Note: the PDK is modified. The flow below ran on ASAP7 with modified .lib files, in which the cells' delays, pin capacitances and power were randomly rescaled. The results are therefore not those of the original ASAP7. The other PDK files (.lef, .gds, wire RC) are unchanged.

### src/rtl/mem_access_initiator.sv
// Load/store initiator for one port of the unified memory.
// Takes byte/half/word requests from the load/store stage, drives the memory
// port with word address, byte mask and lane-replicated data, and returns
// lane-extracted, extended load data over a valid/ready response.
module mem_access_initiator #(
  parameter int unsigned MEMORY_DEPTH_IN_BYTE = 32'd16384
) (
  input  logic        clk,
  input  logic        reset_n,
  input  logic        req_valid,
  output logic        req_ready,
  input  logic        req_write,
  input  logic [1:0]  req_size,
  input  logic        req_unsigned,
  input  logic [31:0] req_addr,
  input  logic [31:0] req_wdata,
  output logic        resp_valid,
  input  logic        resp_ready,
  output logic [31:0] resp_rdata,
  output logic        resp_error,
  output logic        mem_en,
  output logic [3:0]  mem_we,
  output logic [31:0] mem_addr,
  output logic [31:0] mem_din,
  input  logic [31:0] mem_dout
);

  typedef enum logic [1:0] {
    IDLE  = 2'd0,
    ISSUE = 2'd1,
    WAIT  = 2'd2,
    RESP  = 2'd3
  } state_t;

  state_t      state_r, state_s;
  logic [1:0]  offset_r, offset_s;
  logic [1:0]  size_r, size_s;
  logic        unsigned_r, unsigned_s;
  logic        write_r, write_s;
  logic        resp_valid_r, resp_valid_s;
  logic        resp_error_r, resp_error_s;
  logic [31:0] resp_rdata_r, resp_rdata_s;
  logic        mem_en_r, mem_en_s;
  logic [3:0]  mem_we_r, mem_we_s;
  logic [31:0] mem_addr_r, mem_addr_s;
  logic [31:0] mem_din_r, mem_din_s;

  // Reserved size, misalignment for the access size, or address past the end of memory.
  function automatic logic is_bad_req(input logic [1:0] size, input logic [31:0] addr);
    logic bad;
    case (size)
      2'd0:    bad = 1'b0;
      2'd1:    bad = addr[0];
      2'd2:    bad = (addr[1:0] != 2'b00);
      default: bad = 1'b1;
    endcase
    if (addr >= MEMORY_DEPTH_IN_BYTE) begin
      bad = 1'b1;
    end else begin
      bad = bad;
    end
    return bad;
  endfunction

  // Byte write enables for a store of the given size at the given byte offset.
  function automatic logic [3:0] store_mask(input logic [1:0] size, input logic [1:0] offset);
    logic [3:0] mask;
    case (size)
      2'd0:    mask = 4'b0001 << offset;
      2'd1:    mask = 4'b0011 << offset;
      2'd2:    mask = 4'b1111;
      default: mask = 4'b0000;
    endcase
    return mask;
  endfunction

  // Replicate the right-aligned store data across every lane it could land in.
  function automatic logic [31:0] store_data(input logic [1:0] size, input logic [31:0] wdata);
    logic [31:0] data;
    case (size)
      2'd0:    data = {4{wdata[7:0]}};
      2'd1:    data = {2{wdata[15:0]}};
      2'd2:    data = wdata;
      default: data = 32'd0;
    endcase
    return data;
  endfunction

  // Pick the addressed lane out of the read word and sign- or zero-extend it.
  function automatic logic [31:0] load_extract(input logic [1:0] size, input logic [1:0] offset,
                                               input logic uns, input logic [31:0] dout);
    logic [7:0]  lane_b;
    logic [15:0] lane_h;
    logic [31:0] result;
    lane_b = dout[{offset, 3'b000} +: 8];
    lane_h = dout[{offset[1], 4'b0000} +: 16];
    case (size)
      2'd0:    result = uns ? {24'd0, lane_b} : {{24{lane_b[7]}}, lane_b};
      2'd1:    result = uns ? {16'd0, lane_h} : {{16{lane_h[15]}}, lane_h};
      default: result = dout;
    endcase
    return result;
  endfunction

  // Ready depends on reset_n directly so it falls the instant reset asserts.
  assign req_ready  = (state_r == IDLE) && reset_n;
  assign resp_valid = resp_valid_r;
  assign resp_error = resp_error_r;
  assign resp_rdata = resp_rdata_r;
  assign mem_en     = mem_en_r;
  assign mem_we     = mem_we_r;
  assign mem_addr   = mem_addr_r;
  assign mem_din    = mem_din_r;

  // Next-state and next-output decode; every register holds unless a state changes it.
  always_comb begin
    state_s      = state_r;
    offset_s     = offset_r;
    size_s       = size_r;
    unsigned_s   = unsigned_r;
    write_s      = write_r;
    resp_valid_s = resp_valid_r;
    resp_error_s = resp_error_r;
    resp_rdata_s = resp_rdata_r;
    mem_en_s     = mem_en_r;
    mem_we_s     = mem_we_r;
    mem_addr_s   = mem_addr_r;
    mem_din_s    = mem_din_r;
    case (state_r)
      IDLE: begin
        if (req_valid && req_ready) begin
          offset_s   = req_addr[1:0];
          size_s     = req_size;
          unsigned_s = req_unsigned;
          write_s    = req_write;
          if (is_bad_req(req_size, req_addr)) begin
            state_s      = RESP;
            resp_valid_s = 1'b1;
            resp_error_s = 1'b1;
            resp_rdata_s = 32'd0;
          end else begin
            state_s    = ISSUE;
            mem_en_s   = 1'b1;
            mem_addr_s = {req_addr[31:2], 2'b00};
            mem_we_s   = req_write ? store_mask(req_size, req_addr[1:0]) : 4'b0000;
            mem_din_s  = req_write ? store_data(req_size, req_wdata) : 32'd0;
          end
        end else begin
          state_s = IDLE;
        end
      end
      ISSUE: begin
        mem_en_s  = 1'b0;
        mem_we_s  = 4'b0000;
        mem_din_s = 32'd0;
        if (write_r) begin
          state_s      = RESP;
          resp_valid_s = 1'b1;
          resp_error_s = 1'b0;
          resp_rdata_s = 32'd0;
        end else begin
          state_s = WAIT;
        end
      end
      WAIT: begin
        state_s      = RESP;
        resp_valid_s = 1'b1;
        resp_error_s = 1'b0;
        resp_rdata_s = load_extract(size_r, offset_r, unsigned_r, mem_dout);
      end
      RESP: begin
        if (resp_ready) begin
          state_s      = IDLE;
          resp_valid_s = 1'b0;
          resp_error_s = 1'b0;
          resp_rdata_s = 32'd0;
        end else begin
          state_s = RESP;
        end
      end
      default: begin
        state_s      = IDLE;
        resp_valid_s = 1'b0;
        resp_error_s = 1'b0;
        resp_rdata_s = 32'd0;
        mem_en_s     = 1'b0;
        mem_we_s     = 4'b0000;
        mem_din_s    = 32'd0;
      end
    endcase
  end

  // State and output registers; reset drops mem_en at once so no write commits.
  always_ff @(posedge clk or negedge reset_n) begin
    if (!reset_n) begin
      state_r      <= IDLE;
      offset_r     <= 2'd0;
      size_r       <= 2'd0;
      unsigned_r   <= 1'b0;
      write_r      <= 1'b0;
      resp_valid_r <= 1'b0;
      resp_error_r <= 1'b0;
      resp_rdata_r <= 32'd0;
      mem_en_r     <= 1'b0;
      mem_we_r     <= 4'b0000;
      mem_addr_r   <= 32'd0;
      mem_din_r    <= 32'd0;
    end else begin
      state_r      <= state_s;
      offset_r     <= offset_s;
      size_r       <= size_s;
      unsigned_r   <= unsigned_s;
      write_r      <= write_s;
      resp_valid_r <= resp_valid_s;
      resp_error_r <= resp_error_s;
      resp_rdata_r <= resp_rdata_s;
      mem_en_r     <= mem_en_s;
      mem_we_r     <= mem_we_s;
      mem_addr_r   <= mem_addr_s;
      mem_din_r    <= mem_din_s;
    end
  end

endmodule

### config.mk
export PLATFORM = asap7
export DESIGN_NAME = mem_access_initiator
export DESIGN_NICKNAME = d
export VERILOG_FILES = /design/src/rtl/mem_access_initiator.sv
export SDC_FILE = /design/constraint.sdc
export NUM_CORES = 1
export LEC_CHECK = 0
export BC_NLDM_LIB_FILES = /design/modified/asap7sc7p5t_AO_RVT_FF_nldm_211120.lib /design/modified/asap7sc7p5t_INVBUF_RVT_FF_nldm_220122.lib /design/modified/asap7sc7p5t_OA_RVT_FF_nldm_211120.lib /design/modified/asap7sc7p5t_SIMPLE_RVT_FF_nldm_211120.lib /design/modified/asap7sc7p5t_SEQ_RVT_FF_nldm_220123.lib
export BUFFER_PORTS_ARGS = -buffer_cell BUFx2_ASAP7_75t_R
export CORE_MARGIN = 1
export CORE_UTILIZATION = 48
export CORNER = BC
export DETAILED_ROUTE_END_ITERATION = 10
export PLACE_DENSITY = 0.85
export REMOVE_ABC_BUFFERS = 1
export SETUP_SLACK_MARGIN = 15.0
export SYNTH_ARGS = -nofsm -noshare
export SYNTH_HDL_FRONTEND = slang
export SYNTH_SLANG_ARGS = --single-unit
export TNS_END_PERCENT = 100
### constraint.sdc
# times in ps, capacitances in fF
create_clock -name clk -period 160 [get_ports clk]
set_clock_uncertainty 5 [all_clocks]
set_input_delay 32 -clock clk [delete_from_list [all_inputs] [get_ports clk]]
set_output_delay 32 -clock clk [all_outputs]
set_load 2 [all_outputs]
### asap7_excerpts/config.mk
# Some lines of asap7/config.mk
# A value set with ?= is a default, which the design's own settings replace.
export DONT_USE_CELLS          = *x1p*_ASAP7* *xp*_ASAP7*
export DONT_USE_CELLS          += SDF* ICG*
export PLACE_DENSITY ?= 0.60
export MIN_ROUTING_LAYER       ?= M2
export MIN_CLK_ROUTING_LAYER   ?= M4
export MAX_ROUTING_LAYER       ?= M7
### asap7_excerpts/tech.lef
# Some lines of asap7/lef/asap7_tech_1x_201209.lef
LAYER M1
  TYPE ROUTING ;
  DIRECTION VERTICAL ;
  PITCH 0.036 ;
  WIDTH 0.018 ;
END M1
LAYER M2
  TYPE ROUTING ;
  DIRECTION HORIZONTAL ;
  WIDTH 0.018 ;
  PITCH 0.045 0.036 ;
END M2
LAYER M3
  TYPE ROUTING ;
  DIRECTION VERTICAL ;
  PITCH 0.036 ;
  WIDTH 0.018 ;
END M3
LAYER M4
  TYPE ROUTING ;
  DIRECTION HORIZONTAL ;
  PITCH 0.048 ;
  WIDTH 0.024 ;
END M4
LAYER M5
  TYPE ROUTING ;
  DIRECTION VERTICAL ;
  PITCH 0.048 ;
  WIDTH 0.024 ;
END M5
LAYER M6
  TYPE ROUTING ;
  DIRECTION HORIZONTAL ;
  PITCH 0.064 ;
  WIDTH 0.032 ;
END M6
LAYER M7
  TYPE ROUTING ;
  DIRECTION VERTICAL ;
  PITCH 0.064 ;
  WIDTH 0.032 ;
  TYPE ROUTING ;
  DIRECTION VERTICAL ;
END M7
# Some lines of asap7/lef/asap7sc7p5t_28_R_1x_220121a.lef
SITE asap7sc7p5t
  CLASS CORE ;
  SIZE 0.054 BY 0.270 ;
END asap7sc7p5t
### asap7_excerpts/setRC.tcl
# Some lines of asap7/setRC.tcl
# Resistance in kohm and capacitance in fF, per um of wire. Final timing uses extracted values instead.
set_layer_rc -layer M2 -resistance 4.62311E-02 -capacitance 1.84542E-01
set_layer_rc -layer M3 -resistance 3.63251E-02 -capacitance 1.53955E-01
set_layer_rc -layer M4 -resistance 2.03083E-02 -capacitance 1.89434E-01
set_layer_rc -layer M5 -resistance 1.93005E-02 -capacitance 1.71593E-01
set_layer_rc -layer M6 -resistance 1.18619E-02 -capacitance 1.76146E-01
set_layer_rc -layer M7 -resistance 1.25311E-02 -capacitance 1.47030E-01
set_wire_rc -signal -resistance 3.23151E-02 -capacitance 1.73323E-01
set_wire_rc -clock -resistance 5.13971E-02 -capacitance 1.44549E-01
### asap7_excerpts/modified/cells.lib
/* Modified .lib (not the original ASAP7 values) */
/* An excerpt, not the whole library; the values are the modified ones that the flow read. It holds,
   for a selection of cell families, the type with the most instances after synthesis of the first
   run. Some cells of the worst setup path after layout of the first run are included. Delay tables
   are given for some arcs of that path, cut to the rows and columns near its slews and loads. The
   other tables are samples, cut to their first index points. Units and nominal conditions, the same
   in each file, are given once. Everything else is left out. */
/* /design/modified/asap7sc7p5t_AO_RVT_FF_nldm_211120.lib (modified) */
library (asap7sc7p5t_AO_RVT_FF_nldm_211120) {
  delay_model : table_lookup;
  capacitive_load_unit (1,ff);
  leakage_power_unit : "1pW";
  time_unit : "1ps";
  voltage_unit : "1V";
  nom_voltage : 0.77;
  lu_table_template (delay_template_7x7_x1) {
    variable_1 : input_net_transition;
    variable_2 : total_output_net_capacitance;
  }
  power_lut_template (power_template_7x7_x1) {
    variable_1 : input_transition_time;
    variable_2 : total_output_net_capacitance;
  }
  cell (AO21x1_ASAP7_75t_R) {
    area : 0.08748;
    leakage_power () {
      value : 158.289;
    }
    pin (Y) {
      direction : output;
      function : "(A1 * A2) + (B)";
      timing () {
        related_pin : "A1";
        timing_sense : positive_unate;
        timing_type : combinational;
        cell_rise (delay_template_7x7_x1) {
          index_1 ("5, 10");
          index_2 ("0.72, 1.44, 2.88");
          values ( \
            "8.36774, 9.91141, 12.6764", \
            "8.96356, 10.5097, 13.271" \
          );
        }
      }
      internal_power () {
        related_pin : "B";
        when : "(!A1 * !A2)";
        rise_power (power_template_7x7_x1) {
          index_1 ("5, 10, 20");
          index_2 ("0.72, 1.44, 2.88");
          values ( \
            "0.105879, 0.11086, 0.115179", \
            "0.100795, 0.104893, 0.109364", \
            "0.097818, 0.101533, 0.106255" \
          );
        }
      }
    }
    pin (A1) {
      direction : input;
      capacitance : 0.700609;
    }
    pin (A2) {
      direction : input;
      capacitance : 0.716615;
    }
    pin (B) {
      direction : input;
      capacitance : 0.716943;
    }
  }
}
/* /design/modified/asap7sc7p5t_INVBUF_RVT_FF_nldm_220122.lib (modified) */
library (asap7sc7p5t_INVBUF_RVT_FF_nldm_211120) {
  lu_table_template (delay_template_7x7_x1) {
    variable_1 : input_net_transition;
    variable_2 : total_output_net_capacitance;
  }
  cell (BUFx2_ASAP7_75t_R) {
    area : 0.0729;
    leakage_power () {
      value : 200.051;
    }
    pin (Y) {
      direction : output;
      function : "A";
      timing () {
        related_pin : "A";
        timing_sense : positive_unate;
        timing_type : combinational;
        cell_fall (delay_template_7x7_x1) {
          index_1 ("5, 10");
          index_2 ("1.44, 2.88");
          values ( \
            "8.70682, 10.1436", \
            "9.77145, 11.2093" \
          );
        }
      }
    }
    pin (A) {
      direction : input;
      capacitance : 0.513567;
    }
  }
  cell (BUFx3_ASAP7_75t_R) {
    area : 0.08748;
    pin (Y) {
      direction : output;
      function : "A";
      timing () {
        related_pin : "A";
        timing_sense : positive_unate;
        timing_type : combinational;
        cell_fall (delay_template_7x7_x1) {
          index_1 ("5, 10");
          index_2 ("1.44, 2.88");
          values ( \
            "7.91395, 8.96071", \
            "8.96298, 10.0105" \
          );
        }
      }
    }
    pin (A) {
      direction : input;
      capacitance : 0.617227;
    }
  }
  cell (BUFx6f_ASAP7_75t_R) {
    area : 0.1458;
    pin (Y) {
      direction : output;
      function : "A";
      timing () {
        related_pin : "A";
        timing_sense : positive_unate;
        timing_type : combinational;
        cell_fall (delay_template_7x7_x1) {
          index_1 ("5, 10");
          index_2 ("46.08, 92.16");
          values ( \
            "19.5913, 31.4398", \
            "20.6967, 32.5454" \
          );
        }
      }
    }
    pin (A) {
      direction : input;
      capacitance : 1.18651;
    }
  }
  cell (INVx1_ASAP7_75t_R) {
    area : 0.04374;
    leakage_power () {
      value : 57.4045;
    }
    pin (Y) {
      direction : output;
      function : "!A";
      timing () {
        related_pin : "A";
        timing_sense : negative_unate;
        timing_type : combinational;
        cell_rise (delay_template_7x7_x1) {
          index_1 ("5, 10");
          index_2 ("0.72, 1.44");
          values ( \
            "4.16993, 5.75549", \
            "5.35659, 7.10565" \
          );
        }
      }
    }
    pin (A) {
      direction : input;
      capacitance : 0.834134;
    }
  }
}
/* /design/modified/asap7sc7p5t_OA_RVT_FF_nldm_211120.lib (modified) */
library (asap7sc7p5t_OA_RVT_FF_nldm_211120) {
  lu_table_template (delay_template_7x7_x1) {
    variable_1 : input_net_transition;
    variable_2 : total_output_net_capacitance;
  }
  cell (OAI21x1_ASAP7_75t_R) {
    area : 0.11664;
    leakage_power () {
      value : 230.768;
    }
    pin (Y) {
      direction : output;
      function : "(!A1 * !A2) + (!B)";
      timing () {
        related_pin : "A1";
        timing_sense : negative_unate;
        timing_type : combinational;
        cell_rise (delay_template_7x7_x1) {
          index_1 ("5, 10, 20");
          index_2 ("0.72, 1.44, 2.88");
          values ( \
            "4.95567, 6.20103, 8.61055", \
            "5.93419, 7.16001, 9.57691", \
            "7.56724, 9.08343, 11.6724" \
          );
        }
      }
    }
    pin (A1) {
      direction : input;
      capacitance : 1.1029;
    }
    pin (A2) {
      direction : input;
      capacitance : 0.960239;
    }
    pin (B) {
      direction : input;
      capacitance : 1.22721;
    }
  }
}
/* /design/modified/asap7sc7p5t_SIMPLE_RVT_FF_nldm_211120.lib (modified) */
library (asap7sc7p5t_SIMPLE_RVT_FF_nldm_250407) {
  lu_table_template (delay_template_7x7) {
    variable_1 : input_net_transition;
    variable_2 : total_output_net_capacitance;
  }
  power_lut_template (power_template_7x7) {
    variable_1 : input_transition_time;
    variable_2 : total_output_net_capacitance;
  }
  cell (AND2x2_ASAP7_75t_R) {
    area : 0.08748;
    cell_leakage_power : 208.368;
    leakage_power () {
      value : 208.368;
    }
    pin (Y) {
      direction : output;
      function : "(A * B)";
      internal_power () {
        related_pin : "B";
        rise_power (power_template_7x7) {
          index_1 ("5, 10");
          index_2 ("1.44, 2.88");
          values ( \
            "0.346484, 0.358055", \
            "0.341245, 0.351359" \
          );
        }
      }
    }
    pin (A) {
      direction : input;
      capacitance : 0.661667;
    }
    pin (B) {
      direction : input;
      capacitance : 0.675103;
    }
  }
  cell (AND3x1_ASAP7_75t_R) {
    area : 0.08748;
    pin (Y) {
      direction : output;
      function : "(A * B * C)";
      timing () {
        related_pin : "C";
        timing_sense : positive_unate;
        timing_type : combinational;
        cell_fall (delay_template_7x7) {
          index_1 ("80, 160, 320");
          index_2 ("0.72, 1.44, 2.88");
          values ( \
            "20.1672, 21.8917, 24.8241", \
            "26.212, 28.1213, 31.218", \
            "34.9054, 37.1264, 40.5132" \
          );
        }
      }
    }
    pin (A) {
      direction : input;
      capacitance : 0.764387;
    }
    pin (B) {
      direction : input;
      capacitance : 0.716563;
    }
    pin (C) {
      direction : input;
      capacitance : 0.755138;
    }
  }
  cell (MAJx2_ASAP7_75t_R) {
    area : 0.13122;
    cell_leakage_power : 346.843;
    leakage_power () {
      value : 346.843;
    }
    pin (Y) {
      direction : output;
      function : "(A * B) + (A * C) + (B * C)";
      timing () {
        related_pin : "A";
        timing_sense : positive_unate;
        timing_type : combinational;
        cell_rise (delay_template_7x7) {
          index_1 ("5, 10, 20");
          index_2 ("1.44, 2.88");
          values ( \
            "18.0855, 20.8835", \
            "19.6573, 22.451", \
            "22.7666, 25.552" \
          );
        }
      }
    }
    pin (A) {
      direction : input;
      capacitance : 0.772304;
    }
    pin (B) {
      direction : input;
      capacitance : 1.46332;
    }
    pin (C) {
      direction : input;
      capacitance : 1.26016;
    }
  }
  cell (NAND2x1_ASAP7_75t_R) {
    area : 0.08748;
    cell_leakage_power : 125.599;
    leakage_power () {
      value : 125.599;
    }
    pin (Y) {
      direction : output;
      function : "(!A) + (!B)";
      timing () {
        related_pin : "A";
        timing_sense : negative_unate;
        timing_type : combinational;
        cell_rise (delay_template_7x7) {
          index_1 ("5, 10");
          index_2 ("0.72, 1.44");
          values ( \
            "5.73866, 7.22033", \
            "6.95155, 8.44207" \
          );
        }
      }
    }
    pin (A) {
      direction : input;
      capacitance : 1.44583;
    }
    pin (B) {
      direction : input;
      capacitance : 1.44794;
    }
  }
  cell (NOR2x1_ASAP7_75t_R) {
    area : 0.08748;
    cell_leakage_power : 73.3966;
    leakage_power () {
      value : 73.3966;
    }
    pin (Y) {
      direction : output;
      function : "(!A * !B)";
      timing () {
        related_pin : "A";
        timing_sense : negative_unate;
        timing_type : combinational;
        cell_rise (delay_template_7x7) {
          index_1 ("5, 10, 20");
          index_2 ("0.72, 1.44");
          values ( \
            "5.62883, 7.19599", \
            "6.63989, 8.25707", \
            "7.94246, 9.87059" \
          );
        }
      }
    }
    pin (A) {
      direction : input;
      capacitance : 1.03497;
    }
    pin (B) {
      direction : input;
      capacitance : 1.04898;
    }
  }
  cell (OR4x1_ASAP7_75t_R) {
    area : 0.10206;
    cell_leakage_power : 146.824;
    leakage_power () {
      value : 146.824;
    }
    pin (Y) {
      direction : output;
      function : "(A) + (B) + (C) + (D)";
      timing () {
        related_pin : "A";
        timing_sense : positive_unate;
        timing_type : combinational;
        cell_rise (delay_template_7x7) {
          index_1 ("5, 10");
          index_2 ("0.72, 1.44");
          values ( \
            "6.7463, 8.13923", \
            "7.71023, 9.10483" \
          );
        }
      }
    }
    pin (A) {
      direction : input;
      capacitance : 0.670069;
    }
    pin (B) {
      direction : input;
      capacitance : 0.625918;
    }
    pin (C) {
      direction : input;
      capacitance : 0.624581;
    }
    pin (D) {
      direction : input;
      capacitance : 0.643052;
    }
  }
  cell (TIEHIx1_ASAP7_75t_R) {
    area : 0.04374;
    cell_leakage_power : 1.1243;
    leakage_power () {
      value : 1.1243;
    }
    pin (H) {
      direction : output;
      function : "1";
    }
  }
}
/* /design/modified/asap7sc7p5t_SEQ_RVT_FF_nldm_220123.lib (modified) */
library (asap7sc7p5t_SEQ_RVT_FF_nldm_220123) {
  lu_table_template (delay_template_7x7) {
    variable_1 : input_net_transition;
    variable_2 : total_output_net_capacitance;
  }
  power_lut_template (passive_power_template_7x1) {
    variable_1 : input_transition_time;
  }
  cell (DFFASRHQNx1_ASAP7_75t_R) {
    area : 0.37908;
    leakage_power () {
      value : 526.252;
    }
    pin (QN) {
      direction : output;
      function : "IQN";
      timing () {
        related_pin : "CLK";
        timing_sense : non_unate;
        timing_type : rising_edge;
        cell_rise (delay_template_7x7) {
          index_1 ("5, 10");
          index_2 ("0.72, 1.44");
          values ( \
            "39.8994, 43.7139", \
            "41.5357, 45.3611" \
          );
        }
      }
    }
    pin (CLK) {
      direction : input;
      capacitance : 0.483026;
      internal_power () {
        when : "(!D * !RESETN * !SETN * !QN)";
        rise_power (passive_power_template_7x1) {
          index_1 ("5, 10");
          values ( \
            "0.210735, 0.207686" \
          );
        }
      }
    }
    pin (D) {
      direction : input;
      capacitance : 0.598492;
    }
    pin (RESETN) {
      direction : input;
      capacitance : 0.770793;
    }
    pin (SETN) {
      direction : input;
      capacitance : 1.11788;
    }
    ff (IQN,IQNN) {
      clear : "!SETN";
      clocked_on : "CLK";
      next_state : "!D";
      preset : "!RESETN";
    }
  }
}
(results with the modified .lib)
---- After elaboration in Yosys (flattened, before gate mapping) ----
Cells that the tools add are included.
storage, ports and cells
  latch bits .............................. 0
  memories ................................ 0
  bits in writable memories ............... 0
  output and inout bits ................... 104
  memory bits (read-only) ................. 0
  bits of input ports ..................... 104
  bits in registers ....................... 109
cells by class
  add/sub/neg operators ................... 0
  reductions and logical operators ........ 11
  shift-type cells ........................ 4
  muxes and demuxes ....................... 37
  bitwise logic cells ..................... 1
  magnitude comparators ................... 1
  multiply operators ...................... 0
  eq/ne operators ......................... 11
  divide/modulo/power cells ............... 0
operator list
  cell                                                                 number
  2-to-1 mux 32 bit                                                    9
  one-hot mux 32 bit (2 select lines)                                  2
  one-hot mux 32 bit (4 select lines)                                  1
  one-hot mux 32 bit (3 select lines)                                  1
  greater-or-equal comparator 32 x 15 -> 1 bit, second input constant  1
  indexed part select 32 x 6 -> 16 bit                                 1
  indexed part select 32 x 6 -> 8 bit                                  1
  2-to-1 mux 4 bit                                                     3
  one-hot mux 4 bit (3 select lines)                                   1
  2-to-1 mux 1 bit                                                     11
  one-hot mux 1 bit (4 select lines)                                   2
  one-hot mux 2 bit (4 select lines)                                   1
  one-hot mux 4 bit (2 select lines)                                   1
  equality test 2 x 1 -> 1 bit, second input constant                  3
  equality test 2 bit, second input constant                           3
  zero test 2 bit                                                      3
  2-to-1 mux 2 bit                                                     3
  inequality test 2 bit, second input constant                         3
  AND reduction 3 bit                                                  2
  inequality test 2 x 1 -> 1 bit, second input constant                2
  AND reduction 4 bit                                                  1
  nonzero test 2 bit                                                   2
  left shift 1 x 2 -> 4 bit, first input constant                      1
  left shift 2 x 2 -> 4 bit, first input constant                      1
  5 further kinds                                                      6

---- Longest topological paths before layout ----
Gate-level depths: netlist of the first run.
  depth after elaboration ................. 8
  depth in mapped cells ................... 9

---- Worst setup path before layout of the first run ----
Ideal clock, no wire load.
  path type ............................... flip-flop to flip-flop
  start ................................... register state_r[1]
  end ..................................... register mem_din_r[10] (netlist: mem_din[10])
  stages on the path, launching flop included .. 10
  setup slack ............................. -10.7 ps
  path buffers ............................ 4
  data arrival time ....................... 160.2 ps
  period minus slack after synthesis ...... 170.7 ps
  required time ........................... 149.4 ps
  path through ............................ DFFASRHQNx1 BUFx2 AND4x1 BUFx2 INVx2 OR4x1 BUFx4f BUFx6f AO21x1 OA211x2
between the ends
  cells in the longest elaborated chain, start to end .. 5
RTL lines
  what                                      line      source
  start: declaration                        35        state_t state_r, state_s;
  start signal: assignment                  209       state_r <= state_s;
  zero test 2 bit                           106, 129
  logical AND 1 bit                         106       assign req_ready = (state_r == IDLE) && reset_n;
  logical AND 1 bit                         131       if (req_valid && req_ready) begin
  inequality test 2 x 1 -> 1 bit (no line)  n/a
  AND reduction 3 bit (no line)             n/a
  end signal: assignment                    220       mem_din_r <= mem_din_s;
  end: declaration                          46        logic [31:0] mem_din_r, mem_din_s;
Several ways; a longest one is shown, not always the timed one.
A chain may end at the register's enable or synchronous reset.

---- Worst setup path in the final report of the first run ----
  start ................................... input reset_n
  end ..................................... output req_ready
between the ends
  cells in the longest elaborated chain, start to end .. 1
RTL lines
  what                line  source
  start: declaration  9     input logic reset_n,
  logical AND 1 bit   106
  end: declaration    11    output logic req_ready,
No other way between the ends.

---- Cells and area after synthesis of the first run, for the excerpt's cell types ----
cells by type
  cell                           number  area of all instances (µm²)
  INVx1                          114     4.986
  DFFASRHQNx1                    109     41.320
  AO21x1                         100     8.748
  AND2x2                         70      6.124
  BUFx2                          43      3.135
  AND3x1                         32      2.799
  OAI21x1                        20      2.333
  OR4x1                          5       0.510
  NAND2x1                        5       0.437
  NOR2x1                         3       0.262
  BUFx6f                         2       0.292
  MAJx2                          1       0.131
  BUFx3                          1       0.087
  TIEHIx1                        1       0.044
  types not in the excerpt (17)  119     14.974
  total                          625     86.182

---- Slew, load and delay along the final worst setup path of the first run ----
Loads are pin plus wire capacitance. Wire resistance can move a delay away from a plain table lookup.
launch
  path type ............................... input port to output port
  input arrival ........................... 32.0 ps
arcs
  cell    pins    edges         input wire delay (ps)  input transition (ps)  load capacitance (fF)  cell delay (ps)
  BUFx2   A -> Y  fall -> fall  0.3                    1.1                    2.70                   9.0
  BUFx6f  A -> Y  fall -> fall  0.2                    6.8                    82.61                  11.4
  AND3x1  C -> Y  fall -> fall  56.7                   177.8                  0.79                   27.3
  BUFx3   A -> Y  fall -> fall  0.1                    7.9                    2.36                   9.1
end of the path
  data arrival time ....................... 146.5 ps
  required time ........................... 123.0 ps
  setup slack ............................. -23.5 ps

(results with the modified .lib)
==> impl_metrics.toml, run 1 <==
[run_status]
status = "complete, but fails checks"
violations = "negative hold slack, negative setup slack"

[timing]
finalCritPeriodShare = 1.147
rsz0062_at_grt = "yes"
setup_viol = 15
setup_slack_ps = -23.48
relSlewSlack = 0.4113
worstMarginPinSlew_ps = 188.4
slew_violations = 0
fmax_mhz = 5450
hold_ws_ps = -4.554
hold_violations = 4
fin_crit_ps = 183.5

[clock_network]
root_buffer = "BUFx4"
htree_num_levels = 3
insertion_delay_ps = 32
tritoncts = "built"
clkSinkCount = 109
cts_buffers = 9
clock_path_buffers = 2
clk_pin_slew_ps = 17

[critical_path]
regToRegStartpoint = "state_r[0]"
slowest_delay_ps = 27
crit_slowest_cell = "AND3x1"
path_cells = "BUFx2 > BUFx6f > AND3x1 > BUFx3"
reg2reg_depth = 6
cp-start-kind = "primary input"
r2r-end = "mem_addr[11]"
endpoint_kind = "primary output"
reg2reg_slack_ps = -3
cp.arrival_ps = 146
critPathRequiredTime_ps = 123
path_class = "primary input to primary output"
cp_max_fo = 91

[floorplan]
row_count = 49
die-area_sq_um = 237.1
fp.dieH_um = 15.40
pin_count = 208
die-width_um = 15.40
initial_core_util = 0.4884
design.core.area_sq_um = 176.5

[placement]
place_ws_ps = -1.944
hpwl_mm = 1.675
port_buffers = 205
gp_congestion = 0.6069

[yosys]
yosysMostFrequentCell = "INVx1"
yosys_warnings = 1
post-synth-top-area-cell = "DFFASRHQNx1"
yosys.area.top_type_share = 0.4794
synthFlopType = "DFFASRHQNx1"
async_reset_ff_frac = 1.000
avgSynthCellArea_sq_um = 0.1379
synth.distinct_cells = 31
synth_seq_cells = 109
syn_inst = 625
synth-seq-area-share = 0.4794
synth_common_cells = "114 x INVx1, 109 x DFFASRHQNx1, 100 x AO21x1"
yosys-top-cells-area = "DFFASRHQNx1 48%, AO21x1 10%, AND2x2 7.1%"
syn_area_sq_um = 86.18

[hold_path]
holdCritPathClass = "primary input to asynchronous set/reset pin"

[route]
drc_errors = 0
ant_nets = 0
vias = 7441
wl_per_cell_um = 2.092
vias_per_cell = 6.852
drt_pass1_iterations = 4
drt_iter0_markers = 176
routed_wl_mm = 2.272

[pwr]
total_leakage_power_nw = 137.4
power_density_mw_per_mm2 = 26150
finalPower_w = 0.003038
ir_drop_v = 0.01407

[global_routing]
grt_max_degree = 111
grt_usage = 0.1129
grt_pass1_wl_mm = 3.474
grt_pass1_vias = 6912
overflow = 0

[cells_and_area]
nNetsFinal = 1087
area_growth_pct = 34.80
layout-drive-gt1-share = 0.4190
n_antenna_cell = 0

[run]
maxCapViolations = 0
-- layout make-up --
type                    count  area (sq um)
tie cells                 111         4.855
fillers                   929         60.29
inverters                 115         5.074
well taps                  98         2.858
multi-input cells         350         36.29
repair buffers            287         23.24
clock inverters             7         1.618
clock buffers               9        0.9185
flip-flops and latches    109         41.32
-- logic make-up (layout without fill, tap and decap cells) --
family                   after synthesis  count (layout)  share of synthesized area
other                                  2             111                   0.001015
buffers and inverters                164             418                     0.1034
flip-flops                           109             109                     0.4794
adder cells (fa/ha/maj)                1               1                   0.001523
AND/OR/NAND/NOR                      119             119                     0.1221
AO/OA/AOI/OAI                        230             230                     0.2925
-- worst max-delay path: cells and delay by family --
kind | cells | cell delay, ps
simple gates | 1 | 27
buf+inv | 3 | 29
-- power breakdown --
group	switching [W]	total (W)	leakage, nW	internal, W
Combinational	0.00120	0.00192	104	0.000714
Sequential	0.0000769	0.000615	30.9	0.000538
Clock	0.000409	0.000508	2.69	0.0000994
-- layer usage --
metal | up-vias | global-route usage | wire length [um]
M1 | 2719 | - | -
M2 | 3853 | 0.2427 | 702
M3 | 695 | 0.2249 | 1105
M4 | 170 | 0.03049 | 290
M5 | 2 | 0.05744 | 175
M6 | 2 | 0 | 0
M7 | - | 0 | 0
-- worst max path at each step --
| stage | end | start | cells after the start |
|---|---|---|---|
| 2_1_floorplan | mem_addr[10] | state_r[0] | 5 |
| 3_3_place_gp | mem_din[29] | req_addr[25] | 7 |
| 3_5_place_dp | mem_din[10] | req_size[1] | 7 |
| 4_1_cts | req_ready | state_r[0] | 3 |
| 5_1_grt | req_ready | reset_n | 4 |
| 6_report | req_ready | reset_n | 4 |
-- registers in the layout (all words and copies together), names as in the netlist --
name	flops
state_r	2
resp_valid	1
resp_error	1
write_r	1
mem_din	32
mem_en	1
resp_rdata	32
unsigned_r	1
size_r	2
mem_we	4
offset_r	2
mem_addr	30
-- placed cells by master (no fill, tap or decap), types with 3 or more instances in the layout --
cell type,count
BUFx2,220
INVx1,112
DFFASRHQNx1,109
TIEHIx1,109
AO21x1,100
AND2x2,65
BUFx3,43
AND3x1,32
AO22x1,24
AO32x1,22
BUFx6f,22
OAI21x1,20
OAI22x1,18
OA211x2,16
OA21x2,15
BUFx4,9
AO221x1,7
OR4x1,5
AND2x4,5
NAND2x1,4
INVx2,3
-- repair_timing --
action / in CTS / in global routing
setup endpoints to repair: 95 / 103
setup buffers: 11 / 7
cloned: 2 / 1
hold buffers: 13 / 2
hold endpoints to repair: 13 / 20
pin swaps: 2 / 18
resized for setup: 16 / 16
-- through the flow --
stage          cell area (sq um)  setup TNS [ps]  cells    util
3_3_place_gp               109.5         -0.5695   1034  0.6205
2_1_floorplan              87.09          -11720    685       -
6_report                   116.2          -40.07   1086  0.6583
5_1_grt                    116.2          -15.87   1086  0.6583
4_1_cts                    114.7               0   1076  0.6498
3_5_place_dp               109.5          -20.87   1034  0.6205
Power figures use the tool's default switching activity.
==> run 2: changes to the inputs <==
--- a/config.mk
+++ b/config.mk
@@ -7,7 +7,7 @@
 export LEC_CHECK = 0
 export BC_NLDM_LIB_FILES = /design/modified/asap7sc7p5t_AO_RVT_FF_nldm_211120.lib /design/modified/asap7sc7p5t_INVBUF_RVT_FF_nldm_220122.lib /design/modified/asap7sc7p5t_OA_RVT_FF_nldm_211120.lib /design/modified/asap7sc7p5t_SIMPLE_RVT_FF_nldm_211120.lib /design/modified/asap7sc7p5t_SEQ_RVT_FF_nldm_220123.lib
 export BUFFER_PORTS_ARGS = -buffer_cell BUFx2_ASAP7_75t_R
-export CORE_MARGIN = 1
+export CORE_MARGIN = 1.5
 export CORE_UTILIZATION = 48
 export CORNER = BC
 export DETAILED_ROUTE_END_ITERATION = 10
(results with the modified .lib)
==> impl_metrics.toml, run 2 (synthesis results as in run 1) <==
[run_status]
status = "complete, but fails checks"
violations = "negative hold slack"

[cells_and_area]
final_common_cell = "BUFx2"
final_core_util = 0.6726
stdcell_count = 1102
layout_common_cells = "222 x BUFx2, 112 x INVx1, 109 x DFFASRHQNx1, 109 x TIEHIx1, 97 x AO21x1"
finalInstanceArea_sq_um = 118.7
area_growth_pct = 37.73
n_antenna_cell = 0
layout-drive-gt1-share = 0.4333
nNetsFinal = 1103

[timing]
setup_viol = 0
hold_ws_ps = -5.133
finalCritPeriodShare = 0.9986
fmax_mhz = 6259
fin_crit_ps = 159.8
hold_violations = 4
slew_violations = 0
worstMarginPinSlew_ps = 217.7
relSlewSlack = 0.3196
rsz0062_at_grt = "yes"
setup_slack_ps = 0.2250

[route]
ant_nets = 0
vias_per_cell = 6.937
drt_iter0_markers = 166
drt_pass1_iterations = 4
vias = 7645
drc_errors = 0
routed_wl_mm = 2.456
wl_per_cell_um = 2.229

[floorplan]
design.core.area_sq_um = 176.5
die-area_sq_um = 268.9
pin_count = 208
die-width_um = 16.40
row_count = 49
fp.dieH_um = 16.40
initial_core_util = 0.4884

[pwr]
ir_drop_v = 0.01137
power_density_mw_per_mm2 = 27080
p_seq_frac = 0.192
p_sw_w = 0.001766
p_comb_frac = 0.649
power_frac_clock = 0.159
p_int_w = 0.001449
total_leakage_power_nw = 144.5
switching_share = 0.5492

[global_routing]
overflow = 0
grt_usage = 0.1057
grt_max_degree = 111
grt_pass1_wl_mm = 3.597
grt_pass1_vias = 6838

[clock_network]
cts_buffers = 9
insertion_delay_ps = 32
htree_num_levels = 3
clk_pin_slew_ps = 17
root_buffer = "BUFx4"
clock_path_buffers = 2
clkSinkCount = 109
tritoncts = "built"

[critical_path]
cp_max_fo = 7
slowest_delay_ps = 47
r2r-end = "mem_din[27]"
critPathRequiredTime_ps = 184
regToRegStartpoint = "state_r[0]"
cp-start-kind = "register"
cpMostUsedCell = "BUFx3"
reg2reg_slack_ps = 0.2
path_class = "register to register"
crit_slowest_cell = "DFFASRHQNx1"
cp_num_buf_inv = 3
crit_family = "simple AND/OR/NAND/NOR gates"
reg2reg_depth = 7
cp.arrival_ps = 184
path_cells = "BUFx3 > AND4x2 > INVx2 > OR4x2 > BUFx3 > AO21x1 > OA211x2"
endpoint_kind = "register"

[placement]
dpl_cell_area_sq_um = 109.5
dp.cells = 1033
place_ws_ps = -3.458
hpwl_mm = 1.743
port_buffers = 205
gp_congestion = 0.5644

[run]
maxCapViolations = 0

[hold_path]
holdCritPathClass = "primary input to asynchronous set/reset pin"
-- run 2: cell types whose count changed in the layout (fill, tap and decap cells not counted), sizes merged --
| cell | delta |
|---|---|
| BUF | +16 |
-- run 2: per-layer routing --
layer,GRT usage,wire [um],vias to the layer above
M5,0.04858,194,0
M3,0.2110,1177,774
M2,0.2262,738,3959
M6,0,0,0
M7,0,0,-
M4,0.03251,346,161
M1,-,-,2751
-- run 2: repair_timing --
action / CTS / global route
gates cloned: 5 / 6
hold buffers: 13 / 2
setup buffers: 19 / 8
pin swaps: 26 / 58
endpoints found under the hold margin: 13 / 2
endpoints found under the setup margin: 101 / 101
gates resized for setup: 33 / 31
-- run 2: power groups by stage --
stage          Combinational, W  Clock [W]  Sequential [W]
4_1_cts                 0.00193   0.000512        0.000617
3_5_place_dp            0.00177          0        0.000632
6_report                0.00209   0.000511        0.000618
5_1_grt                 0.00216   0.000544        0.000625
3_3_place_gp            0.00175          0        0.000630
2_1_floorplan           0.00123          0        0.000725
-- run 2: worst max-delay path by stage --
stage                   end  cells after the start  slack [ps]   startpoint
2_1_floorplan  mem_addr[10]                      5        -136   state_r[0]
3_3_place_gp    mem_din[31]                      7          -2  req_size[1]
3_5_place_dp    mem_din[31]                      7          -3  req_size[1]
4_1_cts           req_ready                      4           4   state_r[0]
5_1_grt         mem_din[13]                      7          -3   state_r[0]
6_report        mem_din[27]                      7         0.2   state_r[0]
-- run 2: stage by stage --
step           hold slack, ps  power, W  setup TNS, ps
6_report               -5.133  0.003215              0
5_1_grt                0.1671  0.003327         -36.68
2_1_floorplan           8.744  0.001958         -11720
3_5_place_dp            32.68  0.002399         -63.91
4_1_cts                 1.837  0.003058              0
3_3_place_gp            32.55  0.002383         -28.00
-- run 2: layout make-up --
type,instances,area (sq um)
Sequential cell,109,41.32
Multi-Input combinational cell,350,36.65
Tap cell,98,2.858
Clock inverter,7,1.618
Clock buffer,9,0.9185
Fill cell,851,57.77
Inverter,115,5.103
Timing Repair Buffer,303,25.37
Tie cell,111,4.855
==> run 3: changes to the inputs <==
--- a/config.mk
+++ b/config.mk
@@ -11,6 +11,8 @@
 export CORE_UTILIZATION = 48
 export CORNER = BC
 export DETAILED_ROUTE_END_ITERATION = 10
+export GPL_ROUTABILITY_DRIVEN = 0
+export MAX_ROUTING_LAYER = M5
 export PLACE_DENSITY = 0.85
 export REMOVE_ABC_BUFFERS = 1
 export SETUP_SLACK_MARGIN = 15.0
(results with the modified .lib)
==> impl_metrics.toml, run 3 (synthesis results as in run 1) <==
[cells_and_area]
layout_common_cells = "218 x BUFx2, 112 x INVx1, 109 x DFFASRHQNx1, 109 x TIEHIx1, 98 x AO21x1"
stdcell_count = 1102
n_antenna_cell = 0
n_fill_cell = 884
nNetsFinal = 1103
layout-drive-gt1-share = 0.4323
final_common_cell = "BUFx2"
multi_input_area_sq_um = 36.93
area_growth_pct = 38.18
ff_latch_area_sq_um = 41.32

[clock_network]
cts_buffers = 9
tritoncts = "built"
htree_num_levels = 3
insertion_delay_ps = 32
clk_pin_slew_ps = 16
root_buffer = "BUFx4"
clock_path_buffers = 2
clkSinkCount = 109

[pwr]
total_leakage_power_nw = 147.5
ir_drop_v = 0.01141
power_density_mw_per_mm2 = 26570

[timing]
fmax_mhz = 6250
setup_slack_ps = 0.01080
worstMarginPinSlew_ps = 140.7
slew_violations = 0
setup_viol = 0
rsz0062_at_grt = "yes"
finalCritPeriodShare = 0.9999
fin_crit_ps = 160.0
hold_violations = 0
relSlewSlack = 0.5603

[placement]
dp.cells = 1033
place_ws_ps = -2.422
hpwl_mm = 1.773
port_buffers = 205

[floorplan]
die-width_um = 16.40
fp.dieH_um = 16.40
pin_count = 208
design.core.area_sq_um = 176.5
initial_core_util = 0.4884
row_count = 49
die-area_sq_um = 268.9

[critical_path]
cp-start-kind = "register"
critPathRequiredTime_ps = 184
path_class = "register to register"
cp_max_fo = 8
endpoint_kind = "register"
cp.arrival_ps = 184

[global_routing]
grt_pass1_wl_mm = 3.701
grt_max_degree = 111
use_m3 = 0.2140
grt_usage = 0.1426
grt_use_m2 = 0.2366
globalRoutem4Util = 0.02868
grt_pass1_vias = 6948
top_usage_layer = "M2"
overflow = 0

[route]
routed_wl_mm = 2.471
vias = 7609
drt_pass1_iterations = 4
drc_errors = 0
vias_per_cell = 6.905
drt_iter0_markers = 205
ant_nets = 0
wl_per_cell_um = 2.242

[run]
maxCapViolations = 0

[run_status]
status = "finished clean"

[hold_path]
holdCritPathClass = "primary input to asynchronous set/reset pin"
==> run 3: cell types whose count changed in the layout (fill, tap and decap cells not counted) <==
cell,before,now
BUFx3,49,51
CKINVDCx6p67,2,0
AND2x4,10,15
INVx4,2,3
AO21x2,3,2
BUFx6f,25,28
BUFx2,222,218
AO21x1,97,98
BUFx4f,4,3
INVx6,1,0
CKINVDCx5p33,2,4
AND2x2,60,55
==> run 3: worst max-delay path, cell delays in order, from the launching register on <==
cell	delay, ps
DFFASRHQNx1	47
BUFx3	10
AND4x2	22
INVx2	5
OR4x2	19
BUFx6f	10
BUFx6f	9
AND2x4	13
AO21x1	10
==> run 3: through the flow <==
step	utilization	setup TNS, ps	cell area [sq um]	hold WS (ps)	total power [W]
floorplan	-	-11720	87.09	8.744	0.001958
global placement	0.6200	-2.296	109.4	32.56	0.002382
detailed placement	0.6200	-77.51	109.4	32.76	0.002402
CTS	0.6652	0	117.4	0.2007	0.003100
global route	0.6749	-41.30	119.1	-0.6586	0.003280
finish	0.6749	0	119.1	1.398	0.003164
==> run 3: power by group <==
| part | internal [W] | total (W) | switching [W] |
|---|---|---|---|
| combinational | 0.000789 | 0.00205 | 0.00126 |
| sequential | 0.000538 | 0.000617 | 0.0000793 |
| clock | 0.0000962 | 0.000495 | 0.000398 |
| total | 0.00142 | 0.00316 | 0.00174 |
==> run 3: per-layer routing <==
metal | wire, um | vias to the layer above
M5 | 224 | 0
M2 | 765 | 3991
M3 | 1153 | 693
M7 | 0 | -
M1 | - | 2751
M6 | 0 | 0
M4 | 327 | 174
==> run 3: timing repair <==
| action | CTS | global route |
|---|---|---|
| hold endpoints to repair | 12 | 1 |
| gates resized for setup | 54 | 27 |
| setup endpoints to repair | 101 | 101 |
| pin swaps | 21 | 34 |
| setup buffers | 24 | 4 |
| cloned | 11 | 1 |
| hold buffers | 12 | 1 |
==> run 3: worst paths after layout <==
path                           startpoint             end  slack [ps]  depth (start not counted)
max                            state_r[0]     mem_addr[5]        0.01                          8
min reg2reg                resp_rdata[21]  resp_rdata[21]          33                          1
max reg2reg                    state_r[0]     mem_addr[5]        0.01                          8
max in group asynchronous         reset_n   resp_rdata[2]         102                          2
min                               reset_n  resp_rdata[12]           1                          2
min in group clk             req_addr[12]    mem_addr[12]           3                          3
==> run 3: area by class of cell <==
cell class / instances / share of cell area
clock buffers: 9 / 0.007713
clock inverters: 7 / 0.01286
inverters: 115 / 0.04285
multi-input cells: 350 / 0.3101
flip-flops and latches: 109 / 0.3470
well taps: 98 / 0.02400
tie cells: 111 / 0.04077
repair buffers: 303 / 0.2147
